<file path="config.mk">
export PLATFORM = asap7
export DESIGN_NAME = sap1_controller
export DESIGN_NICKNAME = d
export VERILOG_FILES = /design/src/rtl/sap1_pkg.sv /design/src/rtl/sap1_ring_counter.sv /design/src/rtl/sap1_controller.sv
export SDC_FILE = /design/constraint.sdc
export NUM_CORES = 1
export LEC_CHECK = 0
export ABC_CLOCK_PERIOD_IN_PS = 205
export BUFFER_PORTS_ARGS = -buffer_cell BUFx2_ASAP7_75t_R
export CAP_MARGIN = 20
export CORE_MARGIN = 0.5
export CORE_UTILIZATION = 50
export CORNER = BC
export CTS_CLUSTER_DIAMETER = 15
export DETAILED_ROUTE_END_ITERATION = 12
export GPL_TIMING_DRIVEN = 0
export PLACE_DENSITY = 0.8
export SYNTH_ARGS = -nofsm -noshare
export SYNTH_HDL_FRONTEND = slang
export SYNTH_SLANG_ARGS = --single-unit
</file>
<file path="constraint.sdc">
# times in ps, capacitances in fF
create_clock -name clk_i -period 205 [get_ports clk_i]
set_input_delay 10.25 -clock clk_i [delete_from_list [all_inputs] [get_ports clk_i]]
set_output_delay 10.25 -clock clk_i [all_outputs]
set_load 1 [all_outputs]
</file>
<file path="src/rtl/sap1_pkg.sv">
// Shared SAP-1 controller definitions: opcodes, one-hot T-state encoding and control word layout.
package sap1_pkg;

    localparam logic [3:0] OP_LDA = 4'h0;
    localparam logic [3:0] OP_ADD = 4'h1;
    localparam logic [3:0] OP_SUB = 4'h2;
    localparam logic [3:0] OP_OUT = 4'hE;
    localparam logic [3:0] OP_HLT = 4'hF;

    typedef enum logic [5:0] {
        T1 = 6'b000001,
        T2 = 6'b000010,
        T3 = 6'b000100,
        T4 = 6'b001000,
        T5 = 6'b010000,
        T6 = 6'b100000
    } t_state_e;

    typedef struct packed {
        logic cp;
        logic ep;
        logic lm_n;
        logic ce_n;
        logic li_n;
        logic ei_n;
        logic la_n;
        logic ea;
        logic su;
        logic eu;
        logic lb_n;
        logic lo_n;
    } ctrl_t;

    localparam ctrl_t CTRL_IDLE = '{
        cp:   1'b0,
        ep:   1'b0,
        lm_n: 1'b1,
        ce_n: 1'b1,
        li_n: 1'b1,
        ei_n: 1'b1,
        la_n: 1'b1,
        ea:   1'b0,
        su:   1'b0,
        eu:   1'b0,
        lb_n: 1'b1,
        lo_n: 1'b1
    };

endpackage

</file>
<file path="src/rtl/sap1_ring_counter.sv">
// Six-state one-hot T-state ring with freeze, early return to T1 and illegal-state recovery.
module sap1_ring_counter
    import sap1_pkg::*;
(
    input  logic       clk_i,
    input  logic       rstn_i,
    input  logic       freeze_i,
    input  logic       early_end_i,
    output logic [5:0] t_state_o
);

    t_state_e state_q;
    t_state_e state_d;

    always_ff @(posedge clk_i or negedge rstn_i) begin
        if (!rstn_i) begin
            state_q <= T1;
        end else begin
            state_q <= state_d;
        end
    end

    // Any non-one-hot pattern falls to the default arm, even while frozen.
    always_comb begin
        state_d = T1;
        case (state_q)
            T1, T2, T3, T4, T5, T6: begin
                if (freeze_i) begin
                    state_d = state_q;
                end else if (early_end_i) begin
                    state_d = T1;
                end else begin
                    case (state_q)
                        T1:      state_d = T2;
                        T2:      state_d = T3;
                        T3:      state_d = T4;
                        T4:      state_d = T5;
                        T5:      state_d = T6;
                        default: state_d = T1;
                    endcase
                end
            end
            default: state_d = T1;
        endcase
    end

    assign t_state_o = state_q;

endmodule

</file>
<file path="src/rtl/sap1_controller.sv">
// SAP-1 control sequencer: ring counter, opcode decode and sticky halt flag.
// Build option SAP1_VARIABLE_CYCLE_EN ends LDA/OUT/NOP after their last active T-state.
module sap1_controller
    import sap1_pkg::*;
#(
    parameter int unsigned OPCODE_W = 4
) (
    input  logic                clk_i,
    input  logic                rstn_i,
    input  logic [OPCODE_W-1:0] opcode_i,
    output logic                cp_o,
    output logic                ep_o,
    output logic                lm_n_o,
    output logic                ce_n_o,
    output logic                li_n_o,
    output logic                ei_n_o,
    output logic                la_n_o,
    output logic                ea_o,
    output logic                su_o,
    output logic                eu_o,
    output logic                lb_n_o,
    output logic                lo_n_o,
    output logic                halt_o,
    output logic [5:0]          t_state_o
);

    logic [3:0] op;
    logic [5:0] t_state;
    logic       halt_q;
    logic       early_end;
    ctrl_t      ctrl;

    assign op = 4'(opcode_i);

    sap1_ring_counter u_ring (
        .clk_i       (clk_i),
        .rstn_i      (rstn_i),
        .freeze_i    (halt_q),
        .early_end_i (early_end),
        .t_state_o   (t_state)
    );

    // Halt is taken on the edge ending T4 of HLT; the ring then freezes at T5.
    always_ff @(posedge clk_i or negedge rstn_i) begin
        if (!rstn_i) begin
            halt_q <= 1'b0;
        end else if (t_state == T4 && op == OP_HLT) begin
            halt_q <= 1'b1;
        end
    end

`ifdef SAP1_VARIABLE_CYCLE_EN
    always_comb begin
        early_end = 1'b0;
        case (t_state)
            T4: begin
                if (op != OP_LDA && op != OP_ADD && op != OP_SUB && op != OP_HLT) begin
                    early_end = 1'b1;
                end
            end
            T5: begin
                if (op == OP_LDA) begin
                    early_end = 1'b1;
                end
            end
            default: early_end = 1'b0;
        endcase
    end
`else
    assign early_end = 1'b0;
`endif

    always_comb begin
        ctrl = CTRL_IDLE;
        if (!halt_q) begin
            case (t_state)
                T1: begin
                    ctrl.ep   = 1'b1;
                    ctrl.lm_n = 1'b0;
                end
                T2: begin
                    ctrl.cp = 1'b1;
                end
                T3: begin
                    ctrl.ce_n = 1'b0;
                    ctrl.li_n = 1'b0;
                end
                T4: begin
                    case (op)
                        OP_LDA, OP_ADD, OP_SUB: begin
                            ctrl.ei_n = 1'b0;
                            ctrl.lm_n = 1'b0;
                        end
                        OP_OUT: begin
                            ctrl.ea   = 1'b1;
                            ctrl.lo_n = 1'b0;
                        end
                        default: ;
                    endcase
                end
                T5: begin
                    case (op)
                        OP_LDA: begin
                            ctrl.ce_n = 1'b0;
                            ctrl.la_n = 1'b0;
                        end
                        OP_ADD, OP_SUB: begin
                            ctrl.ce_n = 1'b0;
                            ctrl.lb_n = 1'b0;
                            ctrl.su   = (op == OP_SUB);
                        end
                        default: ;
                    endcase
                end
                T6: begin
                    if (op == OP_ADD || op == OP_SUB) begin
                        ctrl.eu   = 1'b1;
                        ctrl.la_n = 1'b0;
                        ctrl.su   = (op == OP_SUB);
                    end
                end
                default: ;
            endcase
        end
    end

    assign cp_o      = ctrl.cp;
    assign ep_o      = ctrl.ep;
    assign lm_n_o    = ctrl.lm_n;
    assign ce_n_o    = ctrl.ce_n;
    assign li_n_o    = ctrl.li_n;
    assign ei_n_o    = ctrl.ei_n;
    assign la_n_o    = ctrl.la_n;
    assign ea_o      = ctrl.ea;
    assign su_o      = ctrl.su;
    assign eu_o      = ctrl.eu;
    assign lb_n_o    = ctrl.lb_n;
    assign lo_n_o    = ctrl.lo_n;
    assign halt_o    = halt_q;
    assign t_state_o = t_state;

endmodule

</file>
# After elaboration in Yosys (flattened, before gate mapping)

Index checks and enable logic that the tools add are counted.

Flip-flop bits (word level): 7
Bits of input ports: 6
Logic and storage cells: 43

Equality and inequality tests: 11
Mux-type cells: 24
Reductions and logical operators: 6

Operators by type and width:

| operator           | count |
|---|---|
| $pmux 6 s5         | 1 |
| $mux 1             | 15 |
| $mux 12            | 1 |
| $mux 6             | 2 |
| $eq 4x4->1 const B | 2 |
| $pmux 1 s2         | 4 |
| $eq 6x1->1 const B | 1 |
| $eq 6x2->1 const B | 1 |
| $eq 6x3->1 const B | 1 |
| $eq 6x4->1 const B | 1 |
| $eq 6x5->1 const B | 1 |
| $eq 6x6->1 const B | 1 |
| $reduce_or 6->1    | 1 |
| $eq 4x1->1 const B | 1 |
| $eq 4x2->1 const B | 1 |
| $logic_not 4->1    | 1 |
| $reduce_or 3->1    | 1 |
| $mux 2             | 1 |
| $ne 2x2->1 const B | 1 |
| $reduce_or 2->1    | 1 |
| $logic_and 1x1->1  | 1 |
| $logic_or 1x1->1   | 1 |

# Longest topological paths before layout

Gate-level depths: netlist of the first run.

Word-level depth: 5
Mapped depth: 5

# Modules after synthesis

A second synthesis of the first run with hierarchy kept.

Cell total of the unflattened synthesis: 89
Area, all modules: 10.119 um^2

By module, submodules not included:

| module            | times used | cells each | area an instance (um^2) | sequential area each (um^2) |
|---|---|---|---|---|
| sap1_ring_counter | 1          | 46         | 6.182                   | 2.274 |
| sap1_controller   | 1          | 43         | 3.937                   | 0.379 |

# Least setup slack after synthesis of the first run

OpenSTA, ideal clock, no wires.

Path type: reg-to-output
From: register u_ring.state_q[0] (netlist: u_ring.t_state_o[0])
To: output ei_n_o
Arrival time: 151.7 ps
Setup slack: 43.0 ps
Stages on the path, launching flop included: 5
Buffers on the path: 0
Path through: DFFASRHQNx1 AND2x2 AND4x2 NAND2x1 OR4x2

Word-level cells in the longest chain between the ends: 3

RTL lines:

| item                     | line                    | text |
|---|---|---|
| start: declaration       | sap1_ring_counter.sv:12 | `t_state_e state_q;` |
| start signal: assignment | sap1_ring_counter.sv:19 | `state_q <= state_d;` |
| $eq 6x4->1               | sap1_controller.sv:76   | `case (t_state)` |
| $mux 1                   | sap1_controller.sv:76   |  |
| $mux 12                  | sap1_controller.sv:75   | `if (!halt_q) begin` |
| end: declaration         | sap1_controller.sv:16   | `output logic ei_n_o,` |

No other way between the ends.

# Worst setup path after layout of the first run

From: register u_ring.state_q[5] (netlist: u_ring.t_state_o[5])
To: output ce_n_o

Word-level cells in the longest chain between the ends: 3
Elaborated cells between the ends (all ways): 4
Classes of those cells: 2 x eq/ne; 2 x mux

RTL lines:

| item                                     | line                  | text |
|---|---|---|
| $eq 6x5->1 or $eq 6x3->1 (tied branches) | sap1_controller.sv:76 |  |
| $pmux 1 s2 *                             | sap1_controller.sv:76 |  |
| $mux 12 *                                | sap1_controller.sv:75 |  |
| end: declaration                         | sap1_controller.sv:14 | `output logic ce_n_o,` |

Every way passes the cells marked *; elsewhere a longest branch is shown, timed or not.

==> results of run 1 <==
report_power, final:
| group | internal [mW] | switching (mW) |
|---|---|---|
| combinational | 0.160 | 0.130 |
| sequential | 0.0603 | 0.00994 |
| clock | 0.0256 | 0.0178 |
per-stage QoR:
stage / instances / cell area (um2)
3_3_place_gp: 133 / 12.2
5_1_grt: 147 / 13.4
4_1_cts: 141 / 12.8
6_report: 147 / 13.4
2_1_floorplan: 79 / 9.56
3_5_place_dp: 133 / 12.2
flip-flops by register name (all words and copies together) (netlist names):
register / flops
halt_o: 1
u_ring.t_state_o: 6
cells in the mapped netlist (all sizes together), types with 2 or more instances:
master / number / area share [%]
INV: 10 / 5.3
AO21: 8 / 7.5
AND4: 7 / 8.0
DFFASRHQN: 7 / 29
AND2: 6 / 6.3
AND3: 5 / 4.7
NAND2: 5 / 4.7
XOR2: 4 / 6.9
BUF: 3 / 4.1
OA211: 3 / 3.8
OR3: 3 / 2.8
AO32: 2 / 2.5
NAND3: 2 / 3.4
path summary, 6_finish.rpt:
kind | depth (start not counted) | to | startpoint
setup / recovery | 5 | ce_n_o | u_ring.t_state_o[5]$_DFFE_PN0P_
hold / removal | 3 | u_ring.t_state_o[2]$_DFFE_PN0P_ | rstn_i
setup reg to reg | 5 | u_ring.t_state_o[3]$_DFFE_PN0P_ | u_ring.t_state_o[3]$_DFFE_PN0P_
hold reg to reg | 2 | u_ring.t_state_o[1]$_DFFE_PN0P_ | halt_o$_DFFE_PN0P_
max in group asynchronous | 3 | u_ring.t_state_o[0]$_DFFE_PN1P_ | rstn_i
min in group clk_i | 3 | halt_o$_DFFE_PN0P_ | opcode_i[2]
routing by layer:
layer  GRT usage [%]  vias up
M1                 -      339
M3              16.4       88
M5              5.69        0
M4             0.916       23
M6                 0        0
M7                 0        -
M2              21.0      468
logic make-up (layout without fill, tap and decap cells):
group / count (synthesis) / after routing
compound gates: 16 / 16
buf+inv: 13 / 51
simple gates: 32 / 32
xor+xnor: 4 / 4
flops: 7 / 7
other cells: 1 / 7
worst max-delay path, delay by kind of cell, from the launching register on:
family	cells	cell delay [ps]
buffers and inverters	1	14
and+or+nand+nor	3	73
DFF	1	57
AOI/OAI and AO/OA	1	19
timing repair:
item                                    CTS  global route
gates cloned                              0             0
pin swaps                                 0             1
hold buffers                              2             0
resized for setup                         0             1
endpoints found under the setup margin    2             2
setup buffers                             2             6
hold endpoints to repair                  7             0
cell type report:
class	count	area (um2)	area share [%]
plain buffers	3	0.379	2.82
flip-flops and latches	7	2.65	19.7
multi-input cells	52	5.79	43.1
repair buffers	34	2.65	19.7
well taps	30	0.875	6.51
tie cells	7	0.306	2.28
inverters	10	0.496	3.69
clock buffers	4	0.292	2.17
==> impl_metrics.ini, run 1 <==
[timing]
fin_crit_ps = 201
finalCritPeriodShare_pct = 98.2
fin_ws_ps = 3.65
slew_headroom_pct = 86.2
fin_skew_ps = 1.42
rsz0062_at_grt = false
max_freq_ghz = 4.97
hold_viol = 0
setup_viol = 0
holdWs_ps = 0.758
drv_slew = 0
final.setup.tns_ps = 0
tightest_slew_ps = 44.1

[grt]
overflow = 0
grt_pass1_vias = 799
grt_pass1_wl_um = 317
grt_start_max_net_pins = 11
grt_usage_pct = 8.88

[critical_path]
cp.arrival_ps = 191
regToRegSetupSlack_ps = 37
max_stage_delay_ps = 57
worst_setup_path_end_kind = output port
cp_max_fo = 7
worst-endpoint-required_ps = 195
cp-start-kind = flop
path_cells = AND4x1, AND3x1, AO21x1, NAND2x1, BUFx2
cpMaxStageDelayCell = DFFASRHQNx1
worst-setup-path-type = reg -> out

[place]
dp_slack_ps = 21.8
globalplace.congestion = 0.483
port_buffers = 24
dp_hpwl_um = 149

[final_layout]
fill_cells = 92
nets = 124
layout-drive-gt1-share_pct = 53.0
antenna_cells = 0
final_cell_mix = 30 x BUFx2, 8 x BUFx3, 8 x AO21x1
final_core_util_pct = 77.8
layout_commonest_cell = BUFx2
area_delta_synth_final_pct = 44.5

[die]
placementRows = 15
dieArea_um2 = 28.2
die_w_um = 5.31
io_pins = 25
start_util_pct = 53.8
die_h_um = 5.31
coreArea_um2 = 17.3

[detailed_routing]
wl_m4_um = 23
wirelength_um = 206
drt_iter0_drc = 9
highest_layer = M5
firstDrtPassIters = 2
vias_per_cell = 6.24
wirelength_m2_um = 67
num_vias = 918
wire_per_inst_um = 1.40
wl_m3_um = 102
drc = 0
ant_nets = 0

[yosys]
ys_async_sr_fraction_pct = 100
synthesis.area_um2 = 9.30
ys_seq_area_share_pct = 28.5
synthXorXnorAreaFrac_pct = 6.90
synthCells = 73
synth_comb_area_leader = simple AND/OR/NAND/NOR gates
syn_avg_cell_area_um2 = 0.127
synth_fa_ha_area_share_pct = 0
synthDistinctLibCells = 26
yosys.area_share.simple_pct = 37.0
ys.flop_type = DFFASRHQNx1
synth_compound_area_share_pct = 17.7
synth_warnings = 1
ys_ff_latch = 7

[clock_network]
h-tree-depth = 1
clkSinkCount = 7
cts_buffers = 3
cts_root_buffer = BUFx2
clockBufferDepth = 2
clk_latency_ps = 27
cts_tree = built
clkTransAtPathRegs_ps = 10

[job]
max-cap-violations = 0

[power_and_ir_drop]
vdd_drop_max_uv = 9380
leakage_nw = 9.05
p_total_mw = 0.404
power.density_nw_per_um2 = 30000

[worst_hold_path]
min_path_type = in -> async

[status]
status = finished, final reports clean
Power figures use the tool's default switching activity.
==> run 2, diff against run 1 <==
--- a/config.mk
+++ b/config.mk
@@ -6,15 +6,15 @@
 export NUM_CORES = 1
 export LEC_CHECK = 0
 export ABC_CLOCK_PERIOD_IN_PS = 205
-export BUFFER_PORTS_ARGS = -buffer_cell BUFx2_ASAP7_75t_R
 export CAP_MARGIN = 20
 export CORE_MARGIN = 0.5
-export CORE_UTILIZATION = 50
+export CORE_UTILIZATION = 56
 export CORNER = BC
 export CTS_CLUSTER_DIAMETER = 15
 export DETAILED_ROUTE_END_ITERATION = 12
+export DONT_BUFFER_PORTS = 1
 export GPL_TIMING_DRIVEN = 0
-export PLACE_DENSITY = 0.8
+export PLACE_DENSITY = 0.74
 export SYNTH_ARGS = -nofsm -noshare
 export SYNTH_HDL_FRONTEND = slang
 export SYNTH_SLANG_ARGS = --single-unit
==> run 2 against run 1 <==
Non-clock buffer count down 28. Clock skew decreased by 0.15 ps. Sequential share of layout area up 4.1 points. Clock-buffer cell count unchanged. Utilization down 4.2 points. First-iteration DRC count is 11% lower. Critical endpoint is now ei_n_o. Highest routed layer unchanged.
==> impl_metrics.ini, run 2 (same netlist as run 1, synthesis figures left out) <==
[die]
die_h_um = 5.08
start_util_pct = 61.6
io_pins = 25
coreArea_um2 = 15.1
die_w_um = 5.08
dieArea_um2 = 25.8
placementRows = 14

[power_and_ir_drop]
vdd_drop_max_uv = 8150
p_total_mw = 0.340
leakage_nw = 6.57
power.density_nw_per_um2 = 30500

[clock_network]
h-tree-depth = 1
clockBufferDepth = 2
clkTransAtPathRegs_ps = 11
cts_resized = 0
clk_latency_ps = 28
cts_buffers = 3
cts_tree = built
cts_root_buffer = BUFx2
clkSinkCount = 7

[status]
status = finished, final reports clean

[critical_path]
r2r_start = u_ring.t_state_o[3]$_DFFE_PN0P_
worst_setup_path_end_kind = output port
worst-endpoint-required_ps = 195
cp_max_fo = 6
regToRegSetupSlack_ps = 41
reg2reg_depth = 4
cp.arrival_ps = 189
worst-setup-path-type = reg -> out
timing.rr.end = u_ring.t_state_o[0]$_DFFE_PN1P_
cp-start-kind = flop

[detailed_routing]
drt_iter0_drc = 8
firstDrtPassIters = 3
wl_m3_um = 94
vias_per_cell = 6.35
highest_layer = M5
wl_m4_um = 23
wirelength_m2_um = 56
drc = 0
wire_per_inst_um = 1.58
ant_nets = 0
num_vias = 743
wirelength_um = 185

[final_layout]
layout_commonest_cell = BUFx2
final_cell_mix = 9 x BUFx2, 8 x AO21x1, 7 x INVx1, 7 x DFFASRHQNx1, 7 x TIEHIx1
area_delta_synth_final_pct = 19.6
fill_cells = 88
nets = 96
largest_register_ff_count = 6
antenna_cells = 0
layout-drive-gt1-share_pct = 37.1

[grt]
grt_usage_pct = 10.4
grt_pass1_vias = 716
grt_start_max_net_pins = 11
overflow = 0
grt_pass1_wl_um = 304

[place]
dp_hpwl_um = 145
port_buffers = 0
globalplace.congestion = 0.522

[timing]
finalCritPeriodShare_pct = 97.1
fin_crit_ps = 199
hold_viol = 0
fin_skew_ps = 1.27
tightest_slew_ps = 46.7
drv_slew = 0
max_freq_ghz = 5.03
setup_viol = 0
rsz0062_at_grt = false
slew_headroom_pct = 85.4
final.setup.tns_ps = 0

[job]
max-cap-violations = 0

[worst_hold_path]
min_path_type = in -> async
## run 2: changes by cell type in the layout (fill, tap and decap cells not counted), sizes merged
cell	delta
BUF	-28
## run 2: area by class of cell
type,count,area [um2],area share [%]
tie cells,7,0.306,2.75
flip-flops and latches,7,2.65,23.9
clock buffers,4,0.292,2.62
repair buffers,6,0.452,4.06
well taps,28,0.816,7.34
plain buffers,3,0.379,3.41
inverters,10,0.496,4.46
multi-input cells,52,5.73,51.5
## run 2: worst max path at each step
stage	to	depth (start not counted)	startpoint	slack [ps]
floorplan	ei_n_o	4	u_ring.t_state_o[0]$_DFFE_PN1P_	43
CTS	ei_n_o	4	u_ring.t_state_o[0]$_DFFE_PN1P_	4
global route	ei_n_o	4	u_ring.t_state_o[4]$_DFFE_PN0P_	2
detailed placement	ei_n_o	4	u_ring.t_state_o[0]$_DFFE_PN1P_	35
finish	ei_n_o	4	u_ring.t_state_o[4]$_DFFE_PN0P_	6
global placement	ei_n_o	4	u_ring.t_state_o[0]$_DFFE_PN1P_	35
## run 2: report_power, final
| group | internal, mW | switching (mW) |
|---|---|---|
| sequential | 0.0603 | 0.0145 |
| clock | 0.0257 | 0.0194 |
| combinational | 0.112 | 0.108 |
| total | 0.198 | 0.142 |
## run 2: through the flow
stage / instances / hold WS, ps / setup slack [ps] / cell area [um2] / utilization, %
6_report: 117 / 0.957 / 6.00 / 11.1 / 73.6
5_1_grt: 117 / 1.95 / 2.47 / 11.1 / 73.6
4_1_cts: 116 / 1.41 / 4.41 / 11.0 / 73.1
3_5_place_dp: 107 / -14.1 / 35.3 / 10.4 / 68.7
3_3_place_gp: 107 / -14.3 / 34.6 / 10.4 / 68.7
2_1_floorplan: 79 / -15.5 / 43.0 / 9.56 / -
## run 2: repair_timing
action	CTS	global route
endpoints found under the hold margin	8	0
hold buffers	5	0
setup buffers	0	1
endpoints found under the setup margin	0	1
## run 2: layer usage
| metal | track usage [%] | vias to the layer above |
|---|---|---|
| M1 | - | 283 |
| M2 | 20.0 | 381 |
| M3 | 20.8 | 64 |
| M4 | 6.61 | 15 |
| M5 | 3.61 | 0 |
| M6 | 0 | 0 |
| M7 | 0 | - |
## run 2: critical path, cell delays in order (launching register included)
cell and delay (ps):
DFFASRHQNx1 55, AND2x2 25, AND4x2 34, NAND2x1 13
OR4x2 33
